File: config.mk
export PLATFORM = asap7
export DESIGN_NAME = lu_job_sched
export DESIGN_NICKNAME = d
export VERILOG_FILES = /design/src/rtl/lu_job_sched.sv
export SDC_FILE = /design/constraint.sdc
export NUM_CORES = 1
export LEC_CHECK = 0
export BUFFER_PORTS_ARGS = -buffer_cell BUFx2_ASAP7_75t_R
export CORE_ASPECT_RATIO = 1.2
export CORE_MARGIN = 1.2
export CORE_UTILIZATION = 50
export CORNER = WC
export CTS_BUF_LIST = BUFx2_ASAP7_75t_R BUFx4_ASAP7_75t_R BUFx8_ASAP7_75t_R
export CTS_CLUSTER_SIZE = 30
export DETAILED_ROUTE_END_ITERATION = 8
export GPL_TIMING_DRIVEN = 0
export PLACE_DENSITY = 0.76
export SLEW_MARGIN = 15
export SYNTH_ARGS = -nofsm -noshare
export SYNTH_HDL_FRONTEND = slang
export SYNTH_SLANG_ARGS = --single-unit
File: constraint.sdc
# times in ps, capacitances in fF
create_clock -name clk -period 630 [get_ports clk]
set_input_delay 189 -clock clk [delete_from_list [all_inputs] [get_ports clk]]
set_output_delay 189 -clock clk [all_outputs]
set_load 1 [all_outputs]
File: src/rtl/lu_job_sched.sv
// Job scheduler: streams candidate coverage vectors through the external LU
// hit block one per cycle, counts hits/candidates and returns one result per job.
`ifndef MODE_SZ
`define MODE_SZ 3
`endif
`ifndef COVERED_SZ
`define COVERED_SZ 3
`endif
`ifndef MODE1
`define MODE1 3'd1
`endif
`ifndef MODE2
`define MODE2 3'd2
`endif
`ifndef MODE3
`define MODE3 3'd3
`endif
`ifndef MODE4
`define MODE4 3'd4
`endif

module lu_job_sched #(
  parameter int unsigned CNT_W = 8
) (
  input  logic                   clk,
  input  logic                   rst_n,
  input  logic                   start_i,
  input  logic [`MODE_SZ-1:0]    mode_i,
  output logic                   busy_o,
  input  logic                   cand_valid_i,
  output logic                   cand_ready_o,
  input  logic [`COVERED_SZ-1:0] cand_covered_i,
  input  logic                   cand_last_i,
  output logic [`COVERED_SZ-1:0] lu_covered_o,
  output logic [`MODE_SZ-1:0]    lu_mode_o,
  input  logic                   lu_hit_i,
  output logic                   res_valid_o,
  input  logic                   res_ready_i,
  output logic [CNT_W-1:0]       res_count_o,
  output logic [CNT_W-1:0]       res_total_o,
  output logic                   res_ovf_o,
  output logic                   res_mode_err_o
);

  typedef enum logic [1:0] {IDLE, RUN, DRAIN, DONE} state_t;

  state_t           state, state_nxt;
  logic             issue;
  logic             handshake;
  logic             mode_ok;
  logic             job_start;
  logic [CNT_W-1:0] cnt_max;

  assign cnt_max   = '1;
  assign handshake = cand_valid_i & cand_ready_o;
  assign job_start = (state == IDLE) && start_i;
  assign mode_ok   = (mode_i == `MODE1) || (mode_i == `MODE2) ||
                     (mode_i == `MODE3) || (mode_i == `MODE4);

  always_ff @(posedge clk or negedge rst_n) begin
    if (!rst_n) state <= IDLE;
    else        state <= state_nxt;
  end

  always_comb begin
    state_nxt    = state;
    busy_o       = 1'b1;
    cand_ready_o = 1'b0;
    res_valid_o  = 1'b0;
    unique case (state)
      IDLE: begin
        busy_o = 1'b0;
        if (start_i) state_nxt = RUN;
      end
      RUN: begin
        cand_ready_o = 1'b1;
        if (cand_valid_i && cand_last_i) state_nxt = DRAIN;
      end
      DRAIN: state_nxt = DONE;
      DONE: begin
        res_valid_o = 1'b1;
        if (res_ready_i) state_nxt = IDLE;
      end
      default: state_nxt = IDLE;
    endcase
  end

  // The LU sees lu_covered_o one cycle after the handshake, so its hit is
  // sampled on the edge after the issue flag was set, in whatever state.
  always_ff @(posedge clk or negedge rst_n) begin
    if (!rst_n) begin
      issue          <= 1'b0;
      lu_covered_o   <= '0;
      lu_mode_o      <= '0;
      res_count_o    <= '0;
      res_total_o    <= '0;
      res_ovf_o      <= 1'b0;
      res_mode_err_o <= 1'b0;
    end else if (job_start) begin
      issue          <= 1'b0;
      lu_mode_o      <= mode_i;
      res_count_o    <= '0;
      res_total_o    <= '0;
      res_ovf_o      <= 1'b0;
      res_mode_err_o <= !mode_ok;
    end else begin
      issue <= handshake;
      if (handshake) begin
        lu_covered_o <= cand_covered_i;
        if (res_total_o == cnt_max) res_ovf_o   <= 1'b1;
        else                        res_total_o <= res_total_o + CNT_W'(1);
      end
      if (issue && lu_hit_i) begin
        if (res_count_o == cnt_max) res_ovf_o   <= 1'b1;
        else                        res_count_o <= res_count_o + CNT_W'(1);
      end
    end
  end

endmodule

==> results.ini, run 1 <==
[run_status]
outcome = finished clean

[cts]
cts_buffers = 3
cts_setup_buffers = 0
cts_hold_buf = 0
clockBufferDepth = 2
cts_tree = built
cts.sinks = 27
insertion_delay_ps = 76
clk_pin_slew_ps = 69
cts_htree_levels = 1
cts.repair.resized = 0
cts_root_buf = BUFx2

[worst_setup_path]
path_cells = BUFx2, INVx1, AND2x2, BUFx2
crit_top_cell = BUFx2
reg2reg_slack_ps = 211
cpPeakStageDelay_ps = 98
critical_path_required_ps = 441
r2r-start = res_total_o[4]
worstPathArrival_ps = 323
end_kind = output pin
critPathMaxFanout = 8
reg2regPathDepth = 4
cpMaxStageDelayCell = DFFASRHQNx1
rr_endpoint = res_ovf_o
cp-start-kind = flip-flop
worstSetupPathType = reg2out

[sta]
slew_headroom = 0.427
finalSetupViolCount = 0
fin_crit_sh = 0.813
worst_pin_slew_ps = 183
final_max_slew_viol_count = 0
fin_tns_setup_ps = 0
period_needed_ps = 512
grt_setup_unrepaired = false
hold_viol = 0
finClkSkew_ps = 8.22
max_freq_mhz = 1950

[synthesis]
synth-simple-area-share = 0.262
ys.flop_type = DFFASRHQNx1
synth_comb_area_leader = simple AND/OR/NAND/NOR gates
synthXorXnorAreaFrac = 0
yosys-top-cells-area = DFFASRHQNx1 (48%), INVx1 (6.3%), AO21x1 (5.7%)
syn_area_um2 = 21.4
ys_ff_latch = 27
synth_common_cells = INVx1 (31), DFFASRHQNx1 (27), AO21x1 (14)
synth-compound-area-share = 0.150
synthAdderAreaFrac = 0
async_reset_ff_frac = 1.00
ys_seq_area_frac = 0.477
synth_cells = 159
synth_top_area_share = 0.477
yosysTopAreaCell = DFFASRHQNx1
yosysWarnings = 1
yosysUniqueCellTypes = 30
yosysMostFrequentCell = INVx1
synth_area_per_cell_um2 = 0.135

[layout]
antenna_cells = 0
n_fill_cell = 240
area_delta_synth_final_pct = 26.9
nets = 242
drive_above_1_share = 0.342
layout.cells.non_filler = 280

[global_routing]
grt_max_degree = 28
grtUsageTotal = 0.0659
grt_pass1_vias = 1600
grt_pass1_wl_um = 684
grt-ovfl-total = 0

[worst_hold_path]
hold_path_startpoint = res_mode_err_o
whs_path_depth = 1
hold-path-endpoint = res_mode_err_o
hold_class = reg2reg

[place]
numPortBuffers = 39
dp_cells = 276
gp_congestion = 0.472
dpl.hpwl_um = 332

[routing]
ant_nets = 0
vias = 1605
via_per_inst = 5.73
wirelength_um = 414
drt_iter0_markers = 17
drtPass1Iterations = 4
post-route-drc-count = 0
wire_per_inst_um = 1.48

[pwr]
p_per_area_nw_per_um2 = 5640
vdd_drop_max_mv = 3.04
leakagePower_nw = 280

[job]
maxCapViolations = 0

[die]
initial_utilization = 0.519
core_area_um2 = 41.3
fp-row-count = 26
die_w_um = 8.38
die_y_um = 9.57
io_pins = 40
dieArea_um2 = 80.2

## routing by layer
layer,routed length [um],global-route usage,up-vias
M4,42,0.0227,23
M5,15,0.0177,0
M2,133,0.121,853
M7,0,0,-
M3,223,0.156,100
M1,-,-,629
M6,0,0,0
## sequential cells by signal, indices dropped and copies added, names as in the netlist
name            cells
lu_mode_o           3
lu_covered_o        3
issue               1
res_count_o         8
res_mode_err_o      1
res_ovf_o           1
state               2
res_total_o         8
## power breakdown
group	internal, mW	total, mW	switching [mW]
Clock	0.00423	0.0157	0.0115
Combinational	0.0378	0.0749	0.0368
Sequential	0.0533	0.0629	0.00952
Total	0.0954	0.153	0.0578
## worst max-delay path: cells and delay by family (launching register included)
| family | cells | cell delay, ps |
|---|---|---|
| buf+inv | 3 | 114 |
| flops | 1 | 98 |
| simple gates | 1 | 36 |
## final cells by class
type,instances,area (um2),area share
Inverter,32,1.41,0.0520
Tap cell,52,1.52,0.0557
Multi-Input combinational cell,90,8.84,0.325
Clock inverter,1,0.0583,0.00214
Timing Repair Buffer,39,2.84,0.104
Buffer,9,0.919,0.0337
Sequential cell,27,10.2,0.376
Clock buffer,3,0.219,0.00803
Tie cell,27,1.18,0.0434
## stage by stage
stage | cell area, um2 | setup slack [ps] | utilization | power [mW] | hold WS [ps]
after detailed placement | 26.9 | 172 | 0.652 | 0.139 | 85.1
final | 27.2 | 118 | 0.659 | 0.153 | 82.2
after floorplan | 22.6 | 235 | - | 0.115 | 80.9
after CTS | 27.2 | 116 | 0.659 | 0.154 | 82.6
after global placement | 26.9 | 179 | 0.652 | 0.137 | 84.2
after global routing | 27.2 | 102 | 0.659 | 0.160 | 85.2
## worst max-delay path by stage
stage                     endpoint  depth (start not counted)         start
finish                cand_ready_o                          4      state[0]
global route          cand_ready_o                          4      state[0]
CTS                   cand_ready_o                          4      state[0]
detailed placement  res_total_o[3]                          6  cand_valid_i
global placement    res_total_o[3]                          6  cand_valid_i
floorplan           res_count_o[5]                          5      lu_hit_i
## placed cells by master (no fill, tap or decap)
master	netlist	routed
OA22x2	1	1
NOR3x1	1	1
INVx2	1	2
NOR2x1	6	6
OA211x2	4	4
AND3x1	12	12
AO21x1	14	14
AND2x2	8	8
BUFx3	3	3
OR2x2	2	2
OR5x1	2	2
BUFx6f	3	3
NAND2x1	10	10
INVx1	31	31
OA21x2	5	5
NAND3x1	1	1
BUFx2	3	45
AND5x1	2	2
OR3x1	7	7
AND3x2	1	1
OAI21x1	2	2
TIEHIx1	1	27
AOI21x1	4	4
OR5x2	1	1
AND4x1	1	1
OR4x1	2	2
OR2x4	1	1
DFFASRHQNx1	27	27
AOI211x1	1	1
OR4x2	2	2
## cell families (layout without fill, tap and decap cells)
| logic type | after synthesis | in the layout |
|---|---|---|
| other | 1 | 27 |
| AO/OA/AOI/OAI | 31 | 31 |
| flip-flops | 27 | 27 |
| buffers and inverters | 41 | 84 |
| AND/OR/NAND/NOR | 59 | 59 |
No activity file was read; power rests on OpenSTA's default activity.
==> run 2, diff against run 1 <==
PLACE_DENSITY = 0.79   (was 0.76)
clock period = 440 ps   (was 630 ps; I/O delays follow)
==> run 2 against run 1 <==
  * Die area stayed put
  * Non-clock buffer count up 1
  * Cell count grew 0.36%
  * Critical endpoint is now res_valid_o
  * Largest power group unchanged
==> results.ini, run 2 (synthesis results as in run 1) <==
[run_status]
outcome = finished clean

[layout]
final_common_cell = BUFx2
fin_area_um2 = 27.5  ; +1.0%
drive_above_1_share = 0.349  ; +0.00724
nets = 243  ; +0.41%
antenna_cells = 0  ; unchanged
mostFrequentLayoutCells = BUFx2 (44), INVx1 (30), DFFASRHQNx1 (27), TIEHIx1 (27), AO21x1 (14)
post-route-util = 0.665  ; +0.00670
reg_top3 = res_count_o: 8 flops, res_total_o: 8 flops
area_delta_synth_final_pct = 28.2

[place]
numPortBuffers = 39  ; unchanged
dpl_cell_area_um2 = 26.9  ; unchanged
pre_cts_ws_ps = 32.1  ; -140 ps
dpl.hpwl_um = 306  ; -7.9%
gp_congestion = 0.455  ; -3.4%

[worst_hold_path]
hold_class = in2async

[sta]
fin_crit_sh = 0.973
final_max_slew_viol_count = 0  ; unchanged
fin_tns_setup_ps = 0  ; unchanged
slew_headroom = 0.435  ; +0.00845
hold_viol = 0  ; unchanged
finalSetupViolCount = 0  ; unchanged
max_freq_mhz = 2340
grt_setup_unrepaired = false
worst_pin_slew_ps = 181  ; -2.70 ps
setup_slack_ps = 11.8  ; -106 ps
finClkSkew_ps = 9.71  ; +1.49 ps
period_needed_ps = 428

[routing]
drtPass1Iterations = 3  ; -1
wire_per_inst_um = 1.37  ; -7.6%
drt_iter0_markers = 34  ; +17
via_per_inst = 5.53  ; -3.5%
post-route-drc-count = 0  ; unchanged
vias = 1555  ; -3.1%
wirelength_um = 384  ; -7.2%
ant_nets = 0  ; unchanged

[cts]
clockBufferDepth = 2  ; unchanged
cts_tree = built
cts_buffers = 3  ; unchanged
clk_pin_slew_ps = 71  ; about the same
cts.sinks = 27  ; unchanged
cts_hold_buf = 0  ; unchanged
cts_htree_levels = 1  ; unchanged
cts_root_buf = BUFx2
insertion_delay_ps = 77  ; +2 ps

[global_routing]
grt_max_degree = 28  ; unchanged
grtUsageTotal = 0.0631  ; -0.00280
grt_pass1_wl_um = 649  ; -5.1%
grt-ovfl-total = 0  ; unchanged
grt_pass1_vias = 1563  ; -2.3%

[worst_setup_path]
worstSetupPathType = reg2out
worstPathArrival_ps = 296  ; -27 ps
path_cells = BUFx6f, BUFx6f, NOR2x1, BUFx2
crit_top_cell = BUFx6f
critical_path_required_ps = 308  ; -133 ps
cp-start-kind = flip-flop
reg2reg_slack_ps = 25  ; -186 ps
end_kind = output pin
cpPeakStageDelay_ps = 107  ; +10 ps
cpMaxStageDelayCell = DFFASRHQNx1
critPathMaxFanout = 6  ; -2

[die]
dieArea_um2 = 80.2  ; unchanged
die_y_um = 9.57  ; unchanged
core_area_um2 = 41.3  ; unchanged
die_w_um = 8.38  ; unchanged
fp-row-count = 26  ; unchanged
initial_utilization = 0.519  ; unchanged
io_pins = 40  ; unchanged

[pwr]
p_per_area_nw_per_um2 = 8140  ; +44%
vdd_drop_max_mv = 3.58  ; +18%
leakagePower_nw = 287  ; +2.7%

[job]
maxCapViolations = 0  ; unchanged

==> run 2: critical path, delay by kind of cell, from the launching register on <==
family | cells | cell delay [ps]
flip-flops | 1 | 107
buffers and inverters | 3 | 96
AND/OR/NAND/NOR | 1 | 16
==> run 2: path summary, 6_finish.rpt <==
check | from | end | cells past startpoint
max in group asynchronous | rst_n | res_total_o[4] | 1
setup reg to reg | res_total_o[2] | res_ovf_o | 4
min in group clk | start_i | state[0] | 2
setup / recovery | state[0] | res_valid_o | 4
hold / removal | rst_n | res_count_o[6] | 1
hold reg to reg | res_mode_err_o | res_mode_err_o | 1
==> run 2: layout make-up <==
type	instances	area [um2]
timing repair buffer	40	2.99
fill	243	13.8
buffer	9	0.991
sequential	27	10.2
clock inverter	1	0.0875
tie	27	1.18
clock buffer	3	0.219
tap	52	1.52
multi-input combinational	90	8.84
inverter	32	1.44
==> run 2: what timing repair did <==
item / in CTS / in global routing
setup buffers: 0 / 1
pin swaps: 0 / 0
resized for setup: 2 / 2
cloned: 0 / 0
setup endpoints to repair: 1 / 1
==> run 2: report_power, final <==
| part | switching, mW | internal, mW | total, mW |
|---|---|---|---|
| Sequential | 0.0136 | 0.0763 | 0.0900 |
| Clock | 0.0173 | 0.00659 | 0.0239 |
| Combinational | 0.0521 | 0.0576 | 0.110 |
==> run 2: layer usage <==
metal | GRT usage | wire, um | up-vias
M1 | - | - | 631
M7 | 0 | 0 | -
M3 | 0.133 | 195 | 78
M2 | 0.126 | 131 | 823
M5 | 0.0226 | 16 | 0
M6 | 0 | 0 | 0
M4 | 0.0258 | 40 | 23
==> run 2: metrics by stage <==
step	hold WS, ps	cells	power (mW)
6_report	73.1	281	0.224
3_5_place_dp	85.3	276	0.198
3_3_place_gp	84.3	276	0.197
4_1_cts	75.0	280	0.222
5_1_grt	75.5	281	0.235
2_1_floorplan	80.9	185	0.164
==> run 3, diff against run 2 <==
CELL_PAD_IN_SITES_DETAIL_PLACEMENT = 0   (was default)
CELL_PAD_IN_SITES_GLOBAL_PLACEMENT = 1   (was default)
CORE_UTILIZATION = 39   (was 50)
PLACE_DENSITY = default   (was 0.79)
PLACE_DENSITY_LB_ADDON = 0.1   (was default)
==> run 3 against run 2 <==
  * Critical path depth is the same
  * Maximum frequency grew 0.84%
  * Clock power shrank 3%
  * Combinational power is essentially flat
  * Wire length grew 8.6%
  * Via count grew 2.6%
  * Power shrank 0.10%
  * Sequential power is essentially flat
  * Sequential share of layout area shrank 0.22 points
  * Utilization shrank 14 points
  * Worst hold slack lost 1.0 ps
==> results.ini, run 3 (synthesis results as in run 1) <==
[routing]
post-route-drc-count = 0  ; unchanged
drt_iter0_markers = 60  ; +76%
via_per_inst = 5.54  ; +0.14%
drtPass1Iterations = 2  ; -1
ant_nets = 0  ; unchanged
wirelength_um = 417  ; +8.6%
wire_per_inst_um = 1.45  ; +6.0%
vias = 1596  ; +2.6%

[cts]
cts_tree = built
cts_root_buf = BUFx2
cts_hold_buf = 0  ; unchanged
clk_pin_slew_ps = 75  ; +4 ps
clockBufferDepth = 2  ; unchanged
insertion_delay_ps = 78  ; about the same
cts.sinks = 27  ; unchanged
cts_htree_levels = 1  ; unchanged
cts_buffers = 3  ; unchanged

[sta]
slew_headroom = 0.432  ; -0.00345
period_needed_ps = 425  ; -3.55 ps
grt_setup_unrepaired = false
worst_pin_slew_ps = 182  ; +1.10 ps
final_max_slew_viol_count = 0  ; unchanged
fin_crit_sh = 0.965  ; -0.00807
hold_viol = 0  ; unchanged
finalSetupViolCount = 0  ; unchanged
max_freq_mhz = 2350  ; +0.84%
finClkSkew_ps = 10.1  ; +0.372 ps
fin_tns_setup_ps = 0  ; unchanged

[worst_setup_path]
r2r-start = res_total_o[4]
reg2reg_slack_ps = 17  ; -9 ps
end_kind = output pin
worstPathArrival_ps = 293  ; -4 ps
critPathMaxFanout = 6  ; unchanged
cp-start-kind = flip-flop
critical_path_required_ps = 308  ; about the same
reg2regPathDepth = 4  ; unchanged
worstSetupPathType = reg2out
rr_endpoint = res_ovf_o

[die]
core_area_um2 = 52.4  ; +27%
die_w_um = 9.17  ; +9.4%
io_pins = 40  ; unchanged
die_y_um = 10.5  ; +9.9%
fp-row-count = 29  ; +12%
initial_utilization = 0.409  ; -0.110
dieArea_um2 = 96.5  ; +20%

[place]
dpl.hpwl_um = 326  ; +6.7%
gp_congestion = 0.501  ; +10%
numPortBuffers = 39  ; unchanged
dp_cells = 282  ; +2.2%

[layout]
mostFrequentLayoutCells = BUFx2 (46), INVx1 (30), DFFASRHQNx1 (27), TIEHIx1 (27), AO21x1 (14)
drive_above_1_share = 0.352  ; +0.00283
post-route-util = 0.528  ; -0.138
multiInputGateArea_um2 = 8.84  ; unchanged
area_delta_synth_final_pct = 29.0
seqCellArea_um2 = 10.2  ; unchanged
n_fill_cell = 295  ; +21%
reg_top3 = res_count_o: 8 flops, res_total_o: 8 flops
layout.cells.non_filler = 288  ; +2.5%
final_common_cell = BUFx2
nets = 244  ; +0.41%
antenna_cells = 0  ; unchanged

[pwr]
p_per_area_nw_per_um2 = 8080  ; -0.68%
vdd_drop_max_mv = 1.55  ; -57%
p_int_mw = 0.139  ; -0.69%
switchingPower_mw = 0.0838  ; +0.90%
power_frac_clock = 0.104  ; -0.003
p_comb_frac = 0.492  ; about the same
sw_frac_of_total = 0.375  ; +0.00371
leakagePower_nw = 286  ; -0.57%
seqPwrFrac = 0.404  ; +0.002

[worst_hold_path]
hold_class = in2async

[global_routing]
grt-ovfl-total = 0  ; unchanged
grtUsageTotal = 0.0544  ; -0.00868
grt_pass1_wl_um = 701  ; +8.0%
grt_max_degree = 28  ; unchanged
grt_pass1_vias = 1637  ; +4.7%

[run_status]
outcome = finished clean

[job]
maxCapViolations = 0  ; unchanged

## run 3: cell types whose count changed in the layout (fill, tap and decap cells not counted), sizes merged
cell / delta
BUF: +1
## run 3: final cells by class
cell class / instances / share of cell area
Sequential cell: 27 / 0.370
Multi-Input combinational cell: 90 / 0.319
Timing Repair Buffer: 41 / 0.108
Tap cell: 58 / 0.0611
Inverter: 32 / 0.0527
Tie cell: 27 / 0.0427
Buffer: 9 / 0.0358
Clock buffer: 3 / 0.00791
Clock inverter: 1 / 0.00211
## run 3: how the worst max path moves through the flow
stage                    from           end  slack [ps]  cells after the start
2_1_floorplan  res_total_o[4]     res_ovf_o          50                      4
3_3_place_gp   res_total_o[4]     res_ovf_o          36                      4
3_5_place_dp   res_total_o[4]     res_ovf_o          32                      4
4_1_cts              state[0]  cand_ready_o           3                      4
5_1_grt              state[0]  cand_ready_o           2                      4
6_report             state[0]  cand_ready_o          15                      4
## run 3: power by group through the flow
stage	registers, mW	logic (mW)	clock network (mW)
finish	0.0902	0.110	0.0232
floorplan	0.0896	0.0747	0
detailed placement	0.0918	0.107	0
global route	0.0918	0.117	0.0252
CTS	0.0903	0.108	0.0237
global placement	0.0912	0.106	0
## run 3: worst max-delay path: stages (launching register included)
cell,delay (ps)
DFFASRHQNx1,108
BUFx6f,40
INVx4,15
AND2x2,28
BUFx2,26
## run 3: per-layer routing
metal / vias up / global-route usage / wire (um)
M7: - / 0 / 0
M6: 0 / 0 / 0
M5: 0 / 0.0202 / 21
M4: 26 / 0.0153 / 27
M3: 75 / 0.124 / 214
M2: 862 / 0.103 / 152
M1: 633 / - / -
## run 3: per-stage QoR
stage / cell area (um2) / worst slack (ps) / hold WS [ps] / power, mW
final: 27.7 / 15.4 / 72.1 / 0.224
after global routing: 27.7 / 1.83 / 74.3 / 0.234
after CTS: 27.4 / 3.35 / 75.6 / 0.222
after detailed placement: 27.1 / 31.8 / 86.8 / 0.198
after global placement: 27.1 / 35.7 / 84.3 / 0.197
after floorplan: 22.6 / 49.7 / 80.9 / 0.164
## run 3: what timing repair did
item,in CTS,in global routing
endpoints found under the hold margin,0,0
setup buffers,0,2
gates resized for setup,2,3
pin swaps,0,0
setup endpoints to repair,1,1
